<file path="config.mk">
export PLATFORM = ihp-sg13g2
export DESIGN_NAME = rlwe_vmem_seq
export DESIGN_NICKNAME = d
export VERILOG_FILES = /design/src/rtl/rlwe_vmem_pkg.sv /design/src/rtl/rlwe_vmem_addr_gen.sv /design/src/rtl/rlwe_vmem_seq.sv
export SDC_FILE = /design/constraint.sdc
export NUM_CORES = 1
export LEC_CHECK = 0
export ABC_AREA = 1
export ABC_CLOCK_PERIOD_IN_PS = 6040
export BUFFER_PORTS_ARGS = -buffer_cell sg13g2_buf_4
export CORE_AREA = 18 18 188 191
export CTS_BUF_LIST = sg13g2_buf_4
export CTS_CLUSTER_DIAMETER = 30
export DETAILED_ROUTE_END_ITERATION = 16
export DIE_AREA = 0 0 206 209
export PLACE_DENSITY = 0.65
export SETUP_SLACK_MARGIN = 0.4
export SYNTH_ARGS = -nofsm -noshare
export SYNTH_HDL_FRONTEND = slang
export SYNTH_SLANG_ARGS = --single-unit
export TNS_END_PERCENT = 1
</file>
<file path="constraint.sdc">
create_clock -name clk -period 6.04 [get_ports clk]
set_clock_uncertainty 0.15 [all_clocks]
set_input_delay 0.906 -clock clk [delete_from_list [all_inputs] [get_ports clk]]
set_output_delay 0.906 -clock clk [all_outputs]
set_load 0.005 [all_outputs]
</file>
<file path="src/rtl/rlwe_vmem_pkg.sv">
// Shared types and constants for the RLWE vector-memory sequencer: FSM states,
// DMEM command/width/response encodings and the per-coefficient byte size.
package rlwe_vmem_pkg;

  typedef enum logic [1:0] {
    ST_IDLE  = 2'd0,
    ST_ISSUE = 2'd1,
    ST_WAIT  = 2'd2
  } fsm_e;

  typedef enum logic [1:0] {
    RESP_IDLE   = 2'd0,
    RESP_RDY_OK = 2'd1,
    RESP_RDY_ER = 2'd2
  } dmem_resp_e;

  typedef enum logic {
    CMD_RD = 1'b0,
    CMD_WR = 1'b1
  } dmem_cmd_e;

  typedef enum logic [1:0] {
    WIDTH_BYTE   = 2'd0,
    WIDTH_HALF   = 2'd1,
    WIDTH_WORD   = 2'd2,
    WIDTH_VECTOR = 2'd3
  } dmem_width_e;

  localparam int unsigned COEF_BYTES = 4;
  localparam int unsigned IDX_W      = 7;

  function automatic int unsigned beat_bytes(input int unsigned lane);
    return lane * COEF_BYTES;
  endfunction

endpackage

</file>
<file path="src/rtl/rlwe_vmem_addr_gen.sv">
// Beat counter, last-beat detect and DMEM address adder for rlwe_vmem_seq.
// The address wraps naturally modulo 2^AWIDTH.
module rlwe_vmem_addr_gen
  import rlwe_vmem_pkg::*;
#(
  parameter int unsigned LANE   = 4,
  parameter int unsigned AWIDTH = 32
) (
  input  logic              clk,
  input  logic              rst_n,
  input  logic              clear,
  input  logic              step,
  input  logic [AWIDTH-1:0] base,
  input  logic [7:0]        len,
  output logic [IDX_W-1:0]  idx,
  output logic              last,
  output logic [AWIDTH-1:0] addr
);

  localparam int unsigned SHIFT = $clog2(beat_bytes(LANE));

  always_ff @(posedge clk or negedge rst_n) begin
    if (!rst_n) begin
      idx <= '0;
    end else if (clear) begin
      idx <= '0;
    end else if (step) begin
      idx <= idx + IDX_W'(1);
    end
  end

  assign last = ({1'b0, idx} == (len - 8'd1));
  assign addr = base + (AWIDTH'(idx) << SHIFT);

endmodule

</file>
<file path="src/rtl/rlwe_vmem_seq.sv">
// Polynomial load/store sequencer between the vector register file and DMEM.
// Optional stall counter output enabled by defining RLWE_VMEM_SEQ_PERF_EN.
//
// state    | meaning
// ST_IDLE  | waiting for a request; legality checked here
// ST_ISSUE | DMEM request held until acknowledged
// ST_WAIT  | waiting for the DMEM response of the current beat
module rlwe_vmem_seq
  import rlwe_vmem_pkg::*;
#(
  parameter int unsigned LANE      = 4,
  parameter int unsigned MAX_BEATS = 128,
  parameter int unsigned AWIDTH    = 32
) (
  input  logic                 clk,
  input  logic                 rst_n,
  input  logic                 exu2seq_req,
  input  logic                 exu2seq_wr,
  input  logic [AWIDTH-1:0]    exu2seq_base,
  input  logic [7:0]           exu2seq_len,
  output logic                 seq2exu_busy,
  output logic                 seq2exu_done,
  output logic                 seq2exu_err,
  output logic [IDX_W-1:0]     seq2vrf_idx,
  input  logic [LANE*32-1:0]   vrf2seq_rdata,
  output logic                 seq2vrf_we,
  output logic [LANE*32-1:0]   seq2vrf_wdata,
  output logic                 seq2dmem_req,
  output logic                 seq2dmem_cmd,
  output logic [1:0]           seq2dmem_width,
  output logic [AWIDTH-1:0]    seq2dmem_addr,
  output logic [LANE*32-1:0]   seq2dmem_wdata,
  input  logic                 dmem2seq_req_ack,
  input  logic [LANE*32-1:0]   dmem2seq_rdata,
  input  logic [1:0]           dmem2seq_resp
`ifdef RLWE_VMEM_SEQ_PERF_EN
  ,
  output logic [31:0]          seq2exu_stall_cnt
`endif
);

  localparam int unsigned ALIGN_W = $clog2(LANE) + 2;

  fsm_e              fsm;
  logic              wr_q;
  logic [AWIDTH-1:0] base_q;
  logic [7:0]        len_q;
  logic              done_q;
  logic              err_q;
  logic [IDX_W-1:0]  idx;
  logic              last;
  logic [AWIDTH-1:0] addr;
  logic              req_legal;
  logic              accept;
  logic              resp_ok;
  logic              resp_er;

  assign req_legal = (exu2seq_base[ALIGN_W-1:0] == '0) &&
                     (exu2seq_len != 8'd0) &&
                     ({24'd0, exu2seq_len} <= 32'(MAX_BEATS));
  assign accept    = (fsm == ST_IDLE) && exu2seq_req && req_legal;
  assign resp_ok   = (fsm == ST_WAIT) && (dmem2seq_resp == RESP_RDY_OK);
  assign resp_er   = (fsm == ST_WAIT) && (dmem2seq_resp == RESP_RDY_ER);

  always_ff @(posedge clk or negedge rst_n) begin
    if (!rst_n) begin
      fsm    <= ST_IDLE;
      wr_q   <= 1'b0;
      base_q <= '0;
      len_q  <= '0;
      done_q <= 1'b0;
      err_q  <= 1'b0;
    end else begin
      done_q <= 1'b0;
      err_q  <= 1'b0;
      case (fsm)
        ST_IDLE: begin
          if (exu2seq_req) begin
            if (req_legal) begin
              wr_q   <= exu2seq_wr;
              base_q <= exu2seq_base;
              len_q  <= exu2seq_len;
              fsm    <= ST_ISSUE;
            end else begin
              err_q <= 1'b1;
            end
          end
        end
        ST_ISSUE: begin
          if (dmem2seq_req_ack) fsm <= ST_WAIT;
        end
        ST_WAIT: begin
          if (resp_ok) begin
            if (last) begin
              fsm    <= ST_IDLE;
              done_q <= 1'b1;
            end else begin
              fsm <= ST_ISSUE;
            end
          end else if (resp_er) begin
            fsm   <= ST_IDLE;
            err_q <= 1'b1;
          end
        end
        default: fsm <= ST_IDLE;
      endcase
    end
  end

  rlwe_vmem_addr_gen #(
    .LANE   (LANE),
    .AWIDTH (AWIDTH)
  ) u_addr_gen (
    .clk   (clk),
    .rst_n (rst_n),
    .clear (accept),
    .step  (resp_ok && !last),
    .base  (base_q),
    .len   (len_q),
    .idx   (idx),
    .last  (last),
    .addr  (addr)
  );

  assign seq2exu_busy   = (fsm != ST_IDLE);
  assign seq2exu_done   = done_q;
  assign seq2exu_err    = err_q;
  assign seq2vrf_idx    = idx;
  assign seq2dmem_req   = (fsm == ST_ISSUE);
  assign seq2dmem_cmd   = (seq2dmem_req && wr_q) ? CMD_WR : CMD_RD;
  // Width only qualifies an active request so the bus reads all-zero when quiet.
  assign seq2dmem_width = seq2dmem_req ? WIDTH_VECTOR : WIDTH_BYTE;
  assign seq2dmem_addr  = addr;
  assign seq2dmem_wdata = (seq2dmem_req && wr_q) ? vrf2seq_rdata : '0;
  assign seq2vrf_we     = resp_ok && !wr_q;
  assign seq2vrf_wdata  = seq2vrf_we ? dmem2seq_rdata : '0;

`ifdef RLWE_VMEM_SEQ_PERF_EN
  always_ff @(posedge clk or negedge rst_n) begin
    if (!rst_n) begin
      seq2exu_stall_cnt <= '0;
    end else if ((fsm == ST_ISSUE) && !dmem2seq_req_ack && (seq2exu_stall_cnt != '1)) begin
      seq2exu_stall_cnt <= seq2exu_stall_cnt + 32'd1;
    end
  end
`endif

endmodule
</file>
# --- Word level (Yosys, flattened, before mapping) ---
# Index checks and enable logic that the tools add are counted.
op_classes:
  mux: 21
  n_lt_le_gt_ge: 1
  add_sub_neg: 3
  eq_ne: 9
  reduce_logical: 18
ops:
  columns: ["cell", "n"]
  rows:
  - ["$mux W128", 2]
  - ["$add A32 B11 Y32", 1]
  - ["$mux W7", 2]
  - ["$mux W2", 6]
  - ["$logic_and A1 B1 Y1", 9]
  - ["$mux W1", 9]
  - ["$eq A7 B8 Y1", 1]
  - ["$le A8 B8 Y1 const B", 1]
  - ["$reduce_bool A8 Y1", 1]
  - ["$sub A8 B1 Y8 const B", 1]
  - ["$add A7 B1 Y7 const B", 1]
  - ["$pmux W2 S3", 1]
  - ["$eq A2 B1 Y1 const B", 2]
  - ["$eq A2 B2 Y1 const B", 2]
  - ["$logic_not A4 Y1", 1]
  - ["$ne A2 B2 Y1 const B", 2]
  - ["$reduce_and A4 Y1", 1]
  - ["$reduce_bool A2 Y1", 2]
  - ["$ne A3 B3 Y1 const B", 1]
  - ["$reduce_and A3 Y1", 1]
  - ["$logic_not A1 Y1", 2]
  - ["$logic_not A2 Y1", 1]
  - ["$ne A2 B1 Y1 const B", 1]
  - ["$pmux W1 S2", 1]
totals:
  output_inout_bits: 303
  regBits: 52
  input_bits: 303
  elab_cells: 59

# --- Longest topological paths before layout ---
# Gate-level depths: netlist of the first run.
logic_depth:
  word_depth: 6
  depth_mapped: 18
  ltp_nobuf: 18

# --- By module ---
# A second synthesis of the first run with hierarchy kept.
unflattened:
  hier_cells: 697
  area_unflattened_um2: 8295.4
by_module_without_submodules:
  columns: ["module", "seq_area_each_um2", "cells_each", "instances", "area_per_inst_um2"]
  rows:
  - ["rlwe_vmem_seq", 2204.5, 511, 1, 6364.9]
  - ["rlwe_vmem_addr_gen", 342.9, 186, 1, 1930.5]

# --- Worst setup path after synthesis of the first run ---
# No wires, ideal clock.
synth_path:
  kind: "reg2out"
  from: "reg u_addr_gen.idx[0]"
  to: "out seq2dmem_addr[30]"
  stages_incl_launch_ff: 17
  n_path_buf: 2
  path_slack_ns: 3.235
  t_arrival_ns: 1.749
  t_required_ns: 4.984
  cell_sequence: "dfrbpq_1 buf_16 nand2_2 inv_4 a21oi_2 nand2_2 nand3_1 nand2_2 nand3_1 nand2_2 nand4_1 buf_4 nor3_2 nand4_1 nor3_2 nand4_1 xnor2_1"
synth_between:
  elab_chain_len: 1
synth_lines:
  columns: ["element", "line_no", "source"]
  rows:
  - ["start: declaration", "rlwe_vmem_addr_gen.sv:15", "output logic [IDX_W-1:0] idx,"]
  - ["start signal: assignment", "rlwe_vmem_addr_gen.sv:28", "idx <= idx + IDX_W'(1);"]
  - ["$add A32 B11 Y32", "rlwe_vmem_addr_gen.sv:33", "assign addr = base + (AWIDTH'(idx) << SHIFT);"]
  - ["end: declaration", "rlwe_vmem_seq.sv:31", "output logic [AWIDTH-1:0] seq2dmem_addr,"]
# Every way passes these cells.

# --- Worst setup path in the final report of the first run ---
layout_path:
  from: "reg u_addr_gen.idx[0]"
  to: "out seq2dmem_addr[29]"
# Same word-level chain as after synthesis.

==> metrics.txt, run 1 <==
Yosys top cell area share about a third; max_slew headroom a little over four fifths; post-route setup TNS 0 ns; worst-margin pin slew 0.3970 ns; HP Class flop to flop; num rows between 40 and 50; die area ~43,000 um^2; CP Capture Type output port; WL final between 40,000 and 50,000 um; global-route wire length before repair around 62,000 um; Die Width slightly above 200 um; clock sink count 52; Max VDD drop between 2000 and 2500 uV; port bufs between 600 and 700; final period utilization 58.66%; Post-Syn Area 7726 um^2; share of cells above drive strength 1 between 50% and 60%; vias in the first global route approximately 6,200; DRT Pass-1 Iters 4; I/O pin count ~610; Post-CTS Setup Inserts 0; Synth Instances 606; DP HPWL roughly 45,000 um; prevailing post-synth register cell dfrbpq_1; CTS Hold Buffers Added 0; antenna violations before repair 0; Clock Latency Late Sink roughly 0.24 ns; height of the chip 209 um; post_cts resized 0; Net Count, Synth just over 900; CTS tree built; Setup CP Type flop to output port; DR vias/cell roughly 5; pins over their fanout limit 0; largest net degree at the start of global routing 9; CTS Root Cell buf_4; Worst-path clk slew 0.05 ns; synthesis-to-layout area growth 115.8%; nets around 1,500; final setup vio count 0; CTS Buffer Depth 2; CP required 4.98 ns; DRT iter0 DRCs approximately 330; DRC viols 0; f_max around 280 MHz; area leader, netlist dfrbpq_1; core footprint ~29,000 um^2; Synth area leaders dfrbpq_1 33%, nor2b_1 31%, mux2_1 5.9%, buf_1 3.9%, nand2_1 3.9%; Synth warnings 1; Final Wtd Congestion about 0.65; # fillers 1,637; RSZ-0062 raised after global routing no; ANT nets after route 0; PD cells approximately 85 nW/um^2; Worst Path Arrival 2.49 ns; Max-Cap Viols 0; routed len/inst slightly below 40 um; Post-Syn Area per Cell 12.75 um^2; status finished, final reports clean; GR Overflow Total 0; Hold Fails Final Rpt 0; Distinct cells, synth 27; CP startpoint kind flop; number of tapcells 0; crit path max fanout 8; Yosys reg bits 52; Final min period ~3.5 ns; gr usage total between 10% and 20%; Seq/Total Area, Yosys about 33%; cell area after placement 16,520 um^2; design area around 17,000 um^2; Slew Limit Fails 0; total number of H-tree levels 3; register-to-register path setup slack 3.85 ns; area of the multi-input gates about 4600 um^2; n_diodes 0; fin util 57.84%; Starting Density roughly 27%; via count slightly above 6,000; leak pwr between 0.9 and 1 uW; CTS buffer count 9; register area 2547 um^2
[power breakdown]
| group | total [uW] | internal, uW | switching [uW] |
|---|---|---|---|
| Clock | 131 | 56.9 | 73.9 |
| Combinational | 633 | 396 | 238 |
| Sequential | 659 | 603 | 56.7 |
[layout make-up]
class,instances,area share (%)
clock buffers,9,0.7836
multi-input cells,469,27.33
repair buffers,662,55.16
inverters,39,1.317
flip-flops and latches,52,15.28
clock inverters,4,0.1306
[state kept, by name (all words and copies together) (netlist names)]
name,count
base_q,32
len_q,8
u_addr_gen.idx,7
fsm,2
seq2exu_done,1
seq2exu_err,1
wr_q,1
[worst max-delay path, cell delays in order, from the launching register on]
cell	delay, ns
dfrbpq_1	0.28
nand2_2	0.09
inv_4	0.04
a21oi_2	0.07
nand2_2	0.04
nand3_1	0.12
nand2_2	0.06
nand3_1	0.10
nand2_2	0.06
nand4_1	0.26
nor3_2	0.21
nand4_1	0.28
nor3_2	0.24
nand3_1	0.16
xnor2_1	0.12
buf_4	0.12
[kinds of logic after synthesis]
| family | share of synthesized area, % |
|---|---|
| AND/OR/NAND/NOR | 43.66 |
| buffers and inverters | 8.055 |
| flip-flops | 32.97 |
| AO/OA/AOI/OAI | 4.180 |
| XOR/XNOR | 5.261 |
| multiplexers | 5.871 |
[path summary, 6_finish.rpt]
| kind | from | endpoint | cells after the start |
|---|---|---|---|
| setup reg to reg | len_q[1]$_DFFE_PN0P_ | u_addr_gen.idx[6]$_DFFE_PN0P_ | 17 |
| hold / removal | base_q[0]$_DFFE_PN0P_ | base_q[0]$_DFFE_PN0P_ | 1 |
| setup / recovery | u_addr_gen.idx[0]$_DFFE_PN0P_ | seq2dmem_addr[29] | 15 |
| max in group asynchronous | rst_n | len_q[1]$_DFFE_PN0P_ | 4 |
| min in group asynchronous | rst_n | base_q[0]$_DFFE_PN0P_ | 1 |
| hold reg to reg | base_q[0]$_DFFE_PN0P_ | base_q[0]$_DFFE_PN0P_ | 1 |
[cells in the mapped netlist, types with 10 or more instances]
| library cell | n |
|---|---|
| inv_1 | 37 |
| dfrbpq_1 | 52 |
| nand2_1 | 42 |
| xor2_1 | 10 |
| a21oi_1 | 16 |
| nor2_1 | 30 |
| xnor2_1 | 18 |
| buf_1 | 42 |
| o21ai_1 | 18 |
| nor2b_1 | 266 |
| mux2_1 | 25 |
| nor3_1 | 11 |
[layout by cell type (no fill, tap or decap), types with 16 or more instances in the layout]
cell        n
o21ai_1    18
mux2_1     25
inv_1      41
buf_4     614
a21oi_1    16
xnor2_1    18
nor2_1     30
nand2_1    42
nor2b_1   266
buf_1      57
dfrbpq_1   52
[per-layer routing]
| layer | GRT usage (%) | vias up | wire length (um) | part of all wire, % |
|---|---|---|---|---|
| Metal1 | - | 3143 | - | - |
| Metal2 | 34.15 | 2915 | 24290 | 51 |
| Metal3 | 22.59 | 136 | 21910 | 46 |
| Metal4 | 0.5361 | 8 | 1333 | 2.8 |
| Metal5 | 0.1386 | - | 146 | 0.31 |
[metrics by stage]
| step | setup slack (ns) | instances | hold slack, ns | power, uW |
|---|---|---|---|---|
| after floorplan | 3.235 | 606 | 0.1046 | 926.6 |
| after global routing | 2.158 | 1235 | 0.1422 | 1499 |
| after CTS | 2.426 | 1235 | 0.1352 | 1436 |
| final | 2.497 | 1235 | 0.1307 | 1424 |
| after detailed placement | 2.610 | 1222 | 0.1208 | 1303 |
| after global placement | 2.660 | 1222 | 0.1192 | 1299 |
Note: power is estimated with default switching activity, not from simulation.
==> run 2, diff against run 1 <==
ABC_CLOCK_PERIOD_IN_PS = 3600   (was 6040)
CORE_AREA = 18 18 189 192   (was 18 18 188 191)
DIE_AREA = 0 0 207 210   (was 0 0 206 209)
PLACE_DENSITY = not set   (was 0.65)
clock period = 3.6 ns   (was 6.04 ns; I/O delays follow)
==> metrics.txt, run 2 (synthesized netlist as in run 1, its figures left out) <==
Starting Density 26.65%; Setup CP Type flop to output port; ANT nets after route 0; DRT Pass-1 Iters 4; DP HPWL approximately 45,000 um; I/O pin count 606; Worst Hold Depth 1; Max-Cap Viols 0; max_slew headroom 82.21%; Clock Latency Late Sink approximately 0.24 ns; DR vias/cell 4.997; vias in the first global route approximately 6,300; most common cell after layout, fill and taps aside buf_4; leak pwr approximately 0.94 uW; register with the most flip-flops base_q; clock sink count 52; Max VDD drop between 2000 and 3000 uV; CP startpoint kind flop; via count around 6,200; CP required 2.91 ns; CTS Root Cell buf_4; commonest non-fill, non-tap cells in the layout 614 x buf_4, 266 x nor2b_1, 64 x buf_1, 52 x dfrbpq_1, 42 x nand2_1; total number of H-tree levels 3; CTS tree built; routed len/inst between 30 and 40 um; f_max about 340 MHz; number of flip-flops in the largest register 32; Final min period ~2.9 ns; die area approximately 43,000 um^2; share of cells above drive strength 1 50.56%; Hold Fails Final Rpt 0; Final Wtd Congestion approximately 0.7; HP Class flop to flop; final setup vio count 0; core footprint about 29,000 um^2; number of tapcells 0; gr usage total around 14%; GR Overflow Total 0; largest net degree at the start of global routing 9; biggest regs base_q x32, len_q x8, u_addr_gen.idx x7; pins over their fanout limit 0; post-route setup TNS 0 ns; CP Capture Type output port; synthesis-to-layout area growth 116.7%; CTS Buffer Depth 2; post_cts resized 0; n_diodes 0; status finished, final reports clean; Slew Limit Fails 0; WL final about 48,000 um; crit path max fanout 8; FF-to-FF path depth 17; DRC viols 0; # fillers roughly 1,700; Worst Path Arrival ~2.2 ns; final period utilization 81.41%; CTS buffer count 9; antenna violations before repair 0; height of the chip 210 um; RSZ-0062 raised after global routing no; DRT iter0 DRCs 354; num rows 45; Die Width roughly 210 um; worst-margin pin slew about 0.45 ns; port bufs between 600 and 700; global-route wire length before repair 62,220 um; Pwr Total 2389 uW; PD cells around 140 nW/um^2; nets around 1,500; Worst-path clk slew 0.05 ns
[run 2: area by class of cell]
cell class | count | area [um^2] | area share [%]
clock buffers | 9 | 130.6 | 0.7804
clock inverters | 4 | 21.77 | 0.1301
inverters | 39 | 219.5 | 1.312
multi-input cells | 469 | 4556 | 27.22
flip-flops and latches | 52 | 2547 | 15.22
repair buffers | 671 | 9264 | 55.34
[run 2: report_power, final]
part	switching, uW	internal [uW]
logic	395	664
registers	99.7	1010
clock network	123	95.5
total	618	1770
[run 2: final timing paths]
check,start,endpoint,slack [ns]
min in group asynchronous,rst_n,base_q[29]$_DFFE_PN0P_,0.34
min,base_q[3]$_DFFE_PN0P_,base_q[3]$_DFFE_PN0P_,0.13
max,u_addr_gen.idx[0]$_DFFE_PN0P_,seq2dmem_addr[31],0.67
max in group asynchronous,rst_n,u_addr_gen.idx[2]$_DFFE_PN0P_,2.21
max reg2reg,len_q[0]$_DFFE_PN0P_,u_addr_gen.idx[6]$_DFFE_PN0P_,1.41
min reg2reg,base_q[3]$_DFFE_PN0P_,base_q[3]$_DFFE_PN0P_,0.13
[run 2: layer usage]
layer   vias to the layer above  global-route usage [%]  routed length [um]
Metal1                     3176                       -                   -
Metal5                        -                       0                  60
Metal3                      124                   23.11               22730
Metal4                        6                  0.6191                1647
Metal2                     2910                   32.91               23740
[run 2: worst max-delay path: stages, from the launching register on]
cell and delay [ns]:
dfrbpq_1 0.28, nand2_2 0.09, inv_4 0.04, a21oi_2 0.06
nand2_2 0.04, nand3_1 0.11, nand2_2 0.06, nand3_1 0.10
nand2_2 0.06, nand4_1 0.09, buf_2 0.11, nor3_2 0.13
nand4_1 0.12, buf_2 0.12, nor3_2 0.16, nand4_1 0.19
xnor2_1 0.11, buf_4 0.12
[run 2: timing repair]
action | in CTS | in global routing
setup buffers | 2 | 4
setup endpoints to repair | 3 | 4
pin swaps | 1 | 3
cloned | 0 | 0
hold buffers | 0 | 0
[run 2: through the flow]
stage	std cells	util, %	area, um^2	hold WS, ns	setup slack, ns
2_1_floorplan	606	-	7726	0.1046	1.161
3_3_place_gp	1225	57.06	16540	0.1200	0.6485
3_5_place_dp	1225	57.06	16540	0.1203	0.5864
4_1_cts	1240	57.65	16710	0.1341	0.4932
5_1_grt	1244	57.75	16740	0.1419	0.3857
6_report	1244	57.75	16740	0.1303	0.6691
==> run 3, diff against run 2 <==
ABC_CLOCK_PERIOD_IN_PS = 2700   (was 3600)
clock period = 2.7 ns   (was 3.6 ns; I/O delays follow)
==> metrics.txt, run 3 (synthesized netlist as in run 1, its figures left out) <==
CP startpoint kind flop; RSZ-0062 raised after global routing yes; Slowest Stage Delay on Critical Path roughly 0.21 ns; CTS Buffer Depth 2; worst-path cell chain nand2_2 -> inv_1 -> a21oi_2 -> nand2_2 -> nand3_1 -> nand2_2 -> nand3_1 -> nand2_2 -> nand4_1 -> buf_2 -> nor3_2 -> nand4_1 -> nor3_2 -> nand4_1 -> xnor2_1 -> buf_4; Slew Limit Fails 0; largest net degree at the start of global routing 9; Setup Slack @ Placement about 0.26 ns; share of cells above drive strength 1 51.22%; status finished, final reports clean; routed len/inst ~39 um; worst-margin pin slew 0.2505 ns; grt Metal2 use a little over a third; Hold Fails Final Rpt 0; CTS buffer count 9; GR Overflow Total 0; Comb pwr share around 46%; f_max 384.4 MHz; pins over their fanout limit 0; FF-to-FF path depth 17; nets 1,574; leak pwr 0.9348 uW; Die Width approximately 210 um; Worst-path clk slew roughly 0.05 ns; CTS tree built; max_slew headroom 90.01%; crit path max fanout 5; I/O pin count a little over 600; final period utilization a little over nine tenths; Max-Cap Viols 0; biggest regs base_q x32, len_q x8, u_addr_gen.idx x7; DRC viols 0; PD cells ~190 nW/um^2; register-to-register path setup slack about 0.65 ns; DR vias/cell 5.013; reg2reg end u_addr_gen.idx[6]$_DFFE_PN0P_; antenna violations before repair 0; setup ws final just under 0.1 ns; register with the most flip-flops base_q; synthesis-to-layout area growth 120.5%; total number of H-tree levels 3; CP startpoint u_addr_gen.idx[1]$_DFFE_PN0P_; Clock Latency Late Sink ~0.23 ns; n_diodes 0; Top cell by count, worst path nand2_2; via count between 6,000 and 7,000; height of the chip 210 um; die area roughly 43,000 um^2; GR peak layer Metal2; Final min period between 2 and 3 ns; num rows 45; Starting Density between 20% and 30%; Max VDD drop 3844 uV; final setup vio count 0; FF-to-FF Start len_q[1]$_DFFE_PN0P_; CTS Hold Buffers Added 0; DRT iter0 DRCs 374; ANT nets after route 0; switching share of power 26.17%; Metal3 Resource Use GR a little under a quarter; fin util between 50% and 60%; gr usage total 14.24%; CP required between 2 and 2.5 ns; Worst Path Arrival between 2 and 2.5 ns; core footprint just under 30,000 um^2; Cell Int Power ~2400 uW; WL final ~49,000 um; clock sink count 52; vias in the first global route 6,403; DRT Pass-1 Iters 4; number of flip-flops in the largest register 32; sequential fraction of design power approximately 45%; Final Wtd Congestion about 0.65; HP Class flop to flop; port bufs just over 600; number of tapcells 0; CP Capture Type output port; CTS Root Cell buf_4; DP HPWL approximately 46,000 um; Net Sw Power about 850 uW; Slowest-stage cell, CP dfrbpq_2; most common cell after layout, fill and taps aside buf_4; commonest non-fill, non-tap cells in the layout 613 x buf_4, 265 x nor2b_1, 88 x buf_1, 48 x dfrbpq_1, 39 x nand2_1; CP Capture Point seq2dmem_addr[31]; global-route wire length before repair ~64,000 um; Setup CP Type flop to output port; part of the power in the clock network slightly above 9%; Metal4 Use GR less than 1%
[run 3: changes by cell type in the layout (fill, tap and decap cells not counted), moves of 2 or more]
cell / delta
buf_1: +24
buf_2: +4
buf_8: +2
dfrbpq_1: -4
dfrbpq_2: +4
inv_1: -5
inv_2: +5
nand2_1: -3
nand2_2: +3
nor2_1: -4
nor2_2: +4
[run 3: metal layers]
layer | share of wire (%) | routed length (um)
Metal5 | 0 | 0
Metal4 | 3.1 | 1509
Metal3 | 46 | 22620
Metal2 | 51 | 24960
[run 3: how the worst min path moves through the flow]
stage,start,endpoint,slack [ns],cells after the start
floorplan,base_q[0]$_DFFE_PN0P_,base_q[0]$_DFFE_PN0P_,0.10,1
global placement,base_q[2]$_DFFE_PN0P_,base_q[2]$_DFFE_PN0P_,0.12,1
detailed placement,base_q[3]$_DFFE_PN0P_,base_q[3]$_DFFE_PN0P_,0.12,1
CTS,base_q[3]$_DFFE_PN0P_,base_q[3]$_DFFE_PN0P_,0.13,1
global route,base_q[3]$_DFFE_PN0P_,base_q[3]$_DFFE_PN0P_,0.14,1
finish,base_q[1]$_DFFE_PN0P_,base_q[1]$_DFFE_PN0P_,0.13,1
[run 3: timing repair]
item                                    in CTS  in global routing
cloned                                       0                  0
pin swaps                                    5                 15
endpoints found under the setup margin      13                 63
setup buffers                               21                  3
gates resized for setup                      2                 22
[run 3: through the flow]
step	hold slack [ns]	setup TNS, ns	cells	cell area (um^2)	power, uW
2_1_floorplan	0.1046	0	606	7726	2073
3_3_place_gp	0.1189	0	1236	16620	2924
3_5_place_dp	0.1193	0	1236	16620	2924
4_1_cts	0.1348	0	1270	16930	3256
5_1_grt	0.1430	-0.6524	1273	17040	3437
6_report	0.1313	0	1273	17040	3266
[run 3: cell type report]
class	count	area (um^2)
clock buffers	9	130.6
repair buffers	700	9507
fillers	1626	11950
multi-input cells	469	4592
inverters	39	228.6
flip-flops and latches	52	2555
clock inverters	4	21.77
[run 3: critical path, delay by kind of cell, from the launching register on]
family / cells / cell delay (ns)
AO/OA/AOI/OAI: 1 / 0.04
AND/OR/NAND/NOR: 11 / 1.18
buffers and inverters: 3 / 0.27
XOR/XNOR: 1 / 0.12
flip-flops: 1 / 0.21
[run 3: power groups by stage]
stage	combinational, uW	clock (uW)	sequential [uW]
6_report	1490	296	1480
2_1_floorplan	620	0	1450
5_1_grt	1610	329	1500
3_3_place_gp	1440	0	1490
3_5_place_dp	1430	0	1490
4_1_cts	1480	305	1470
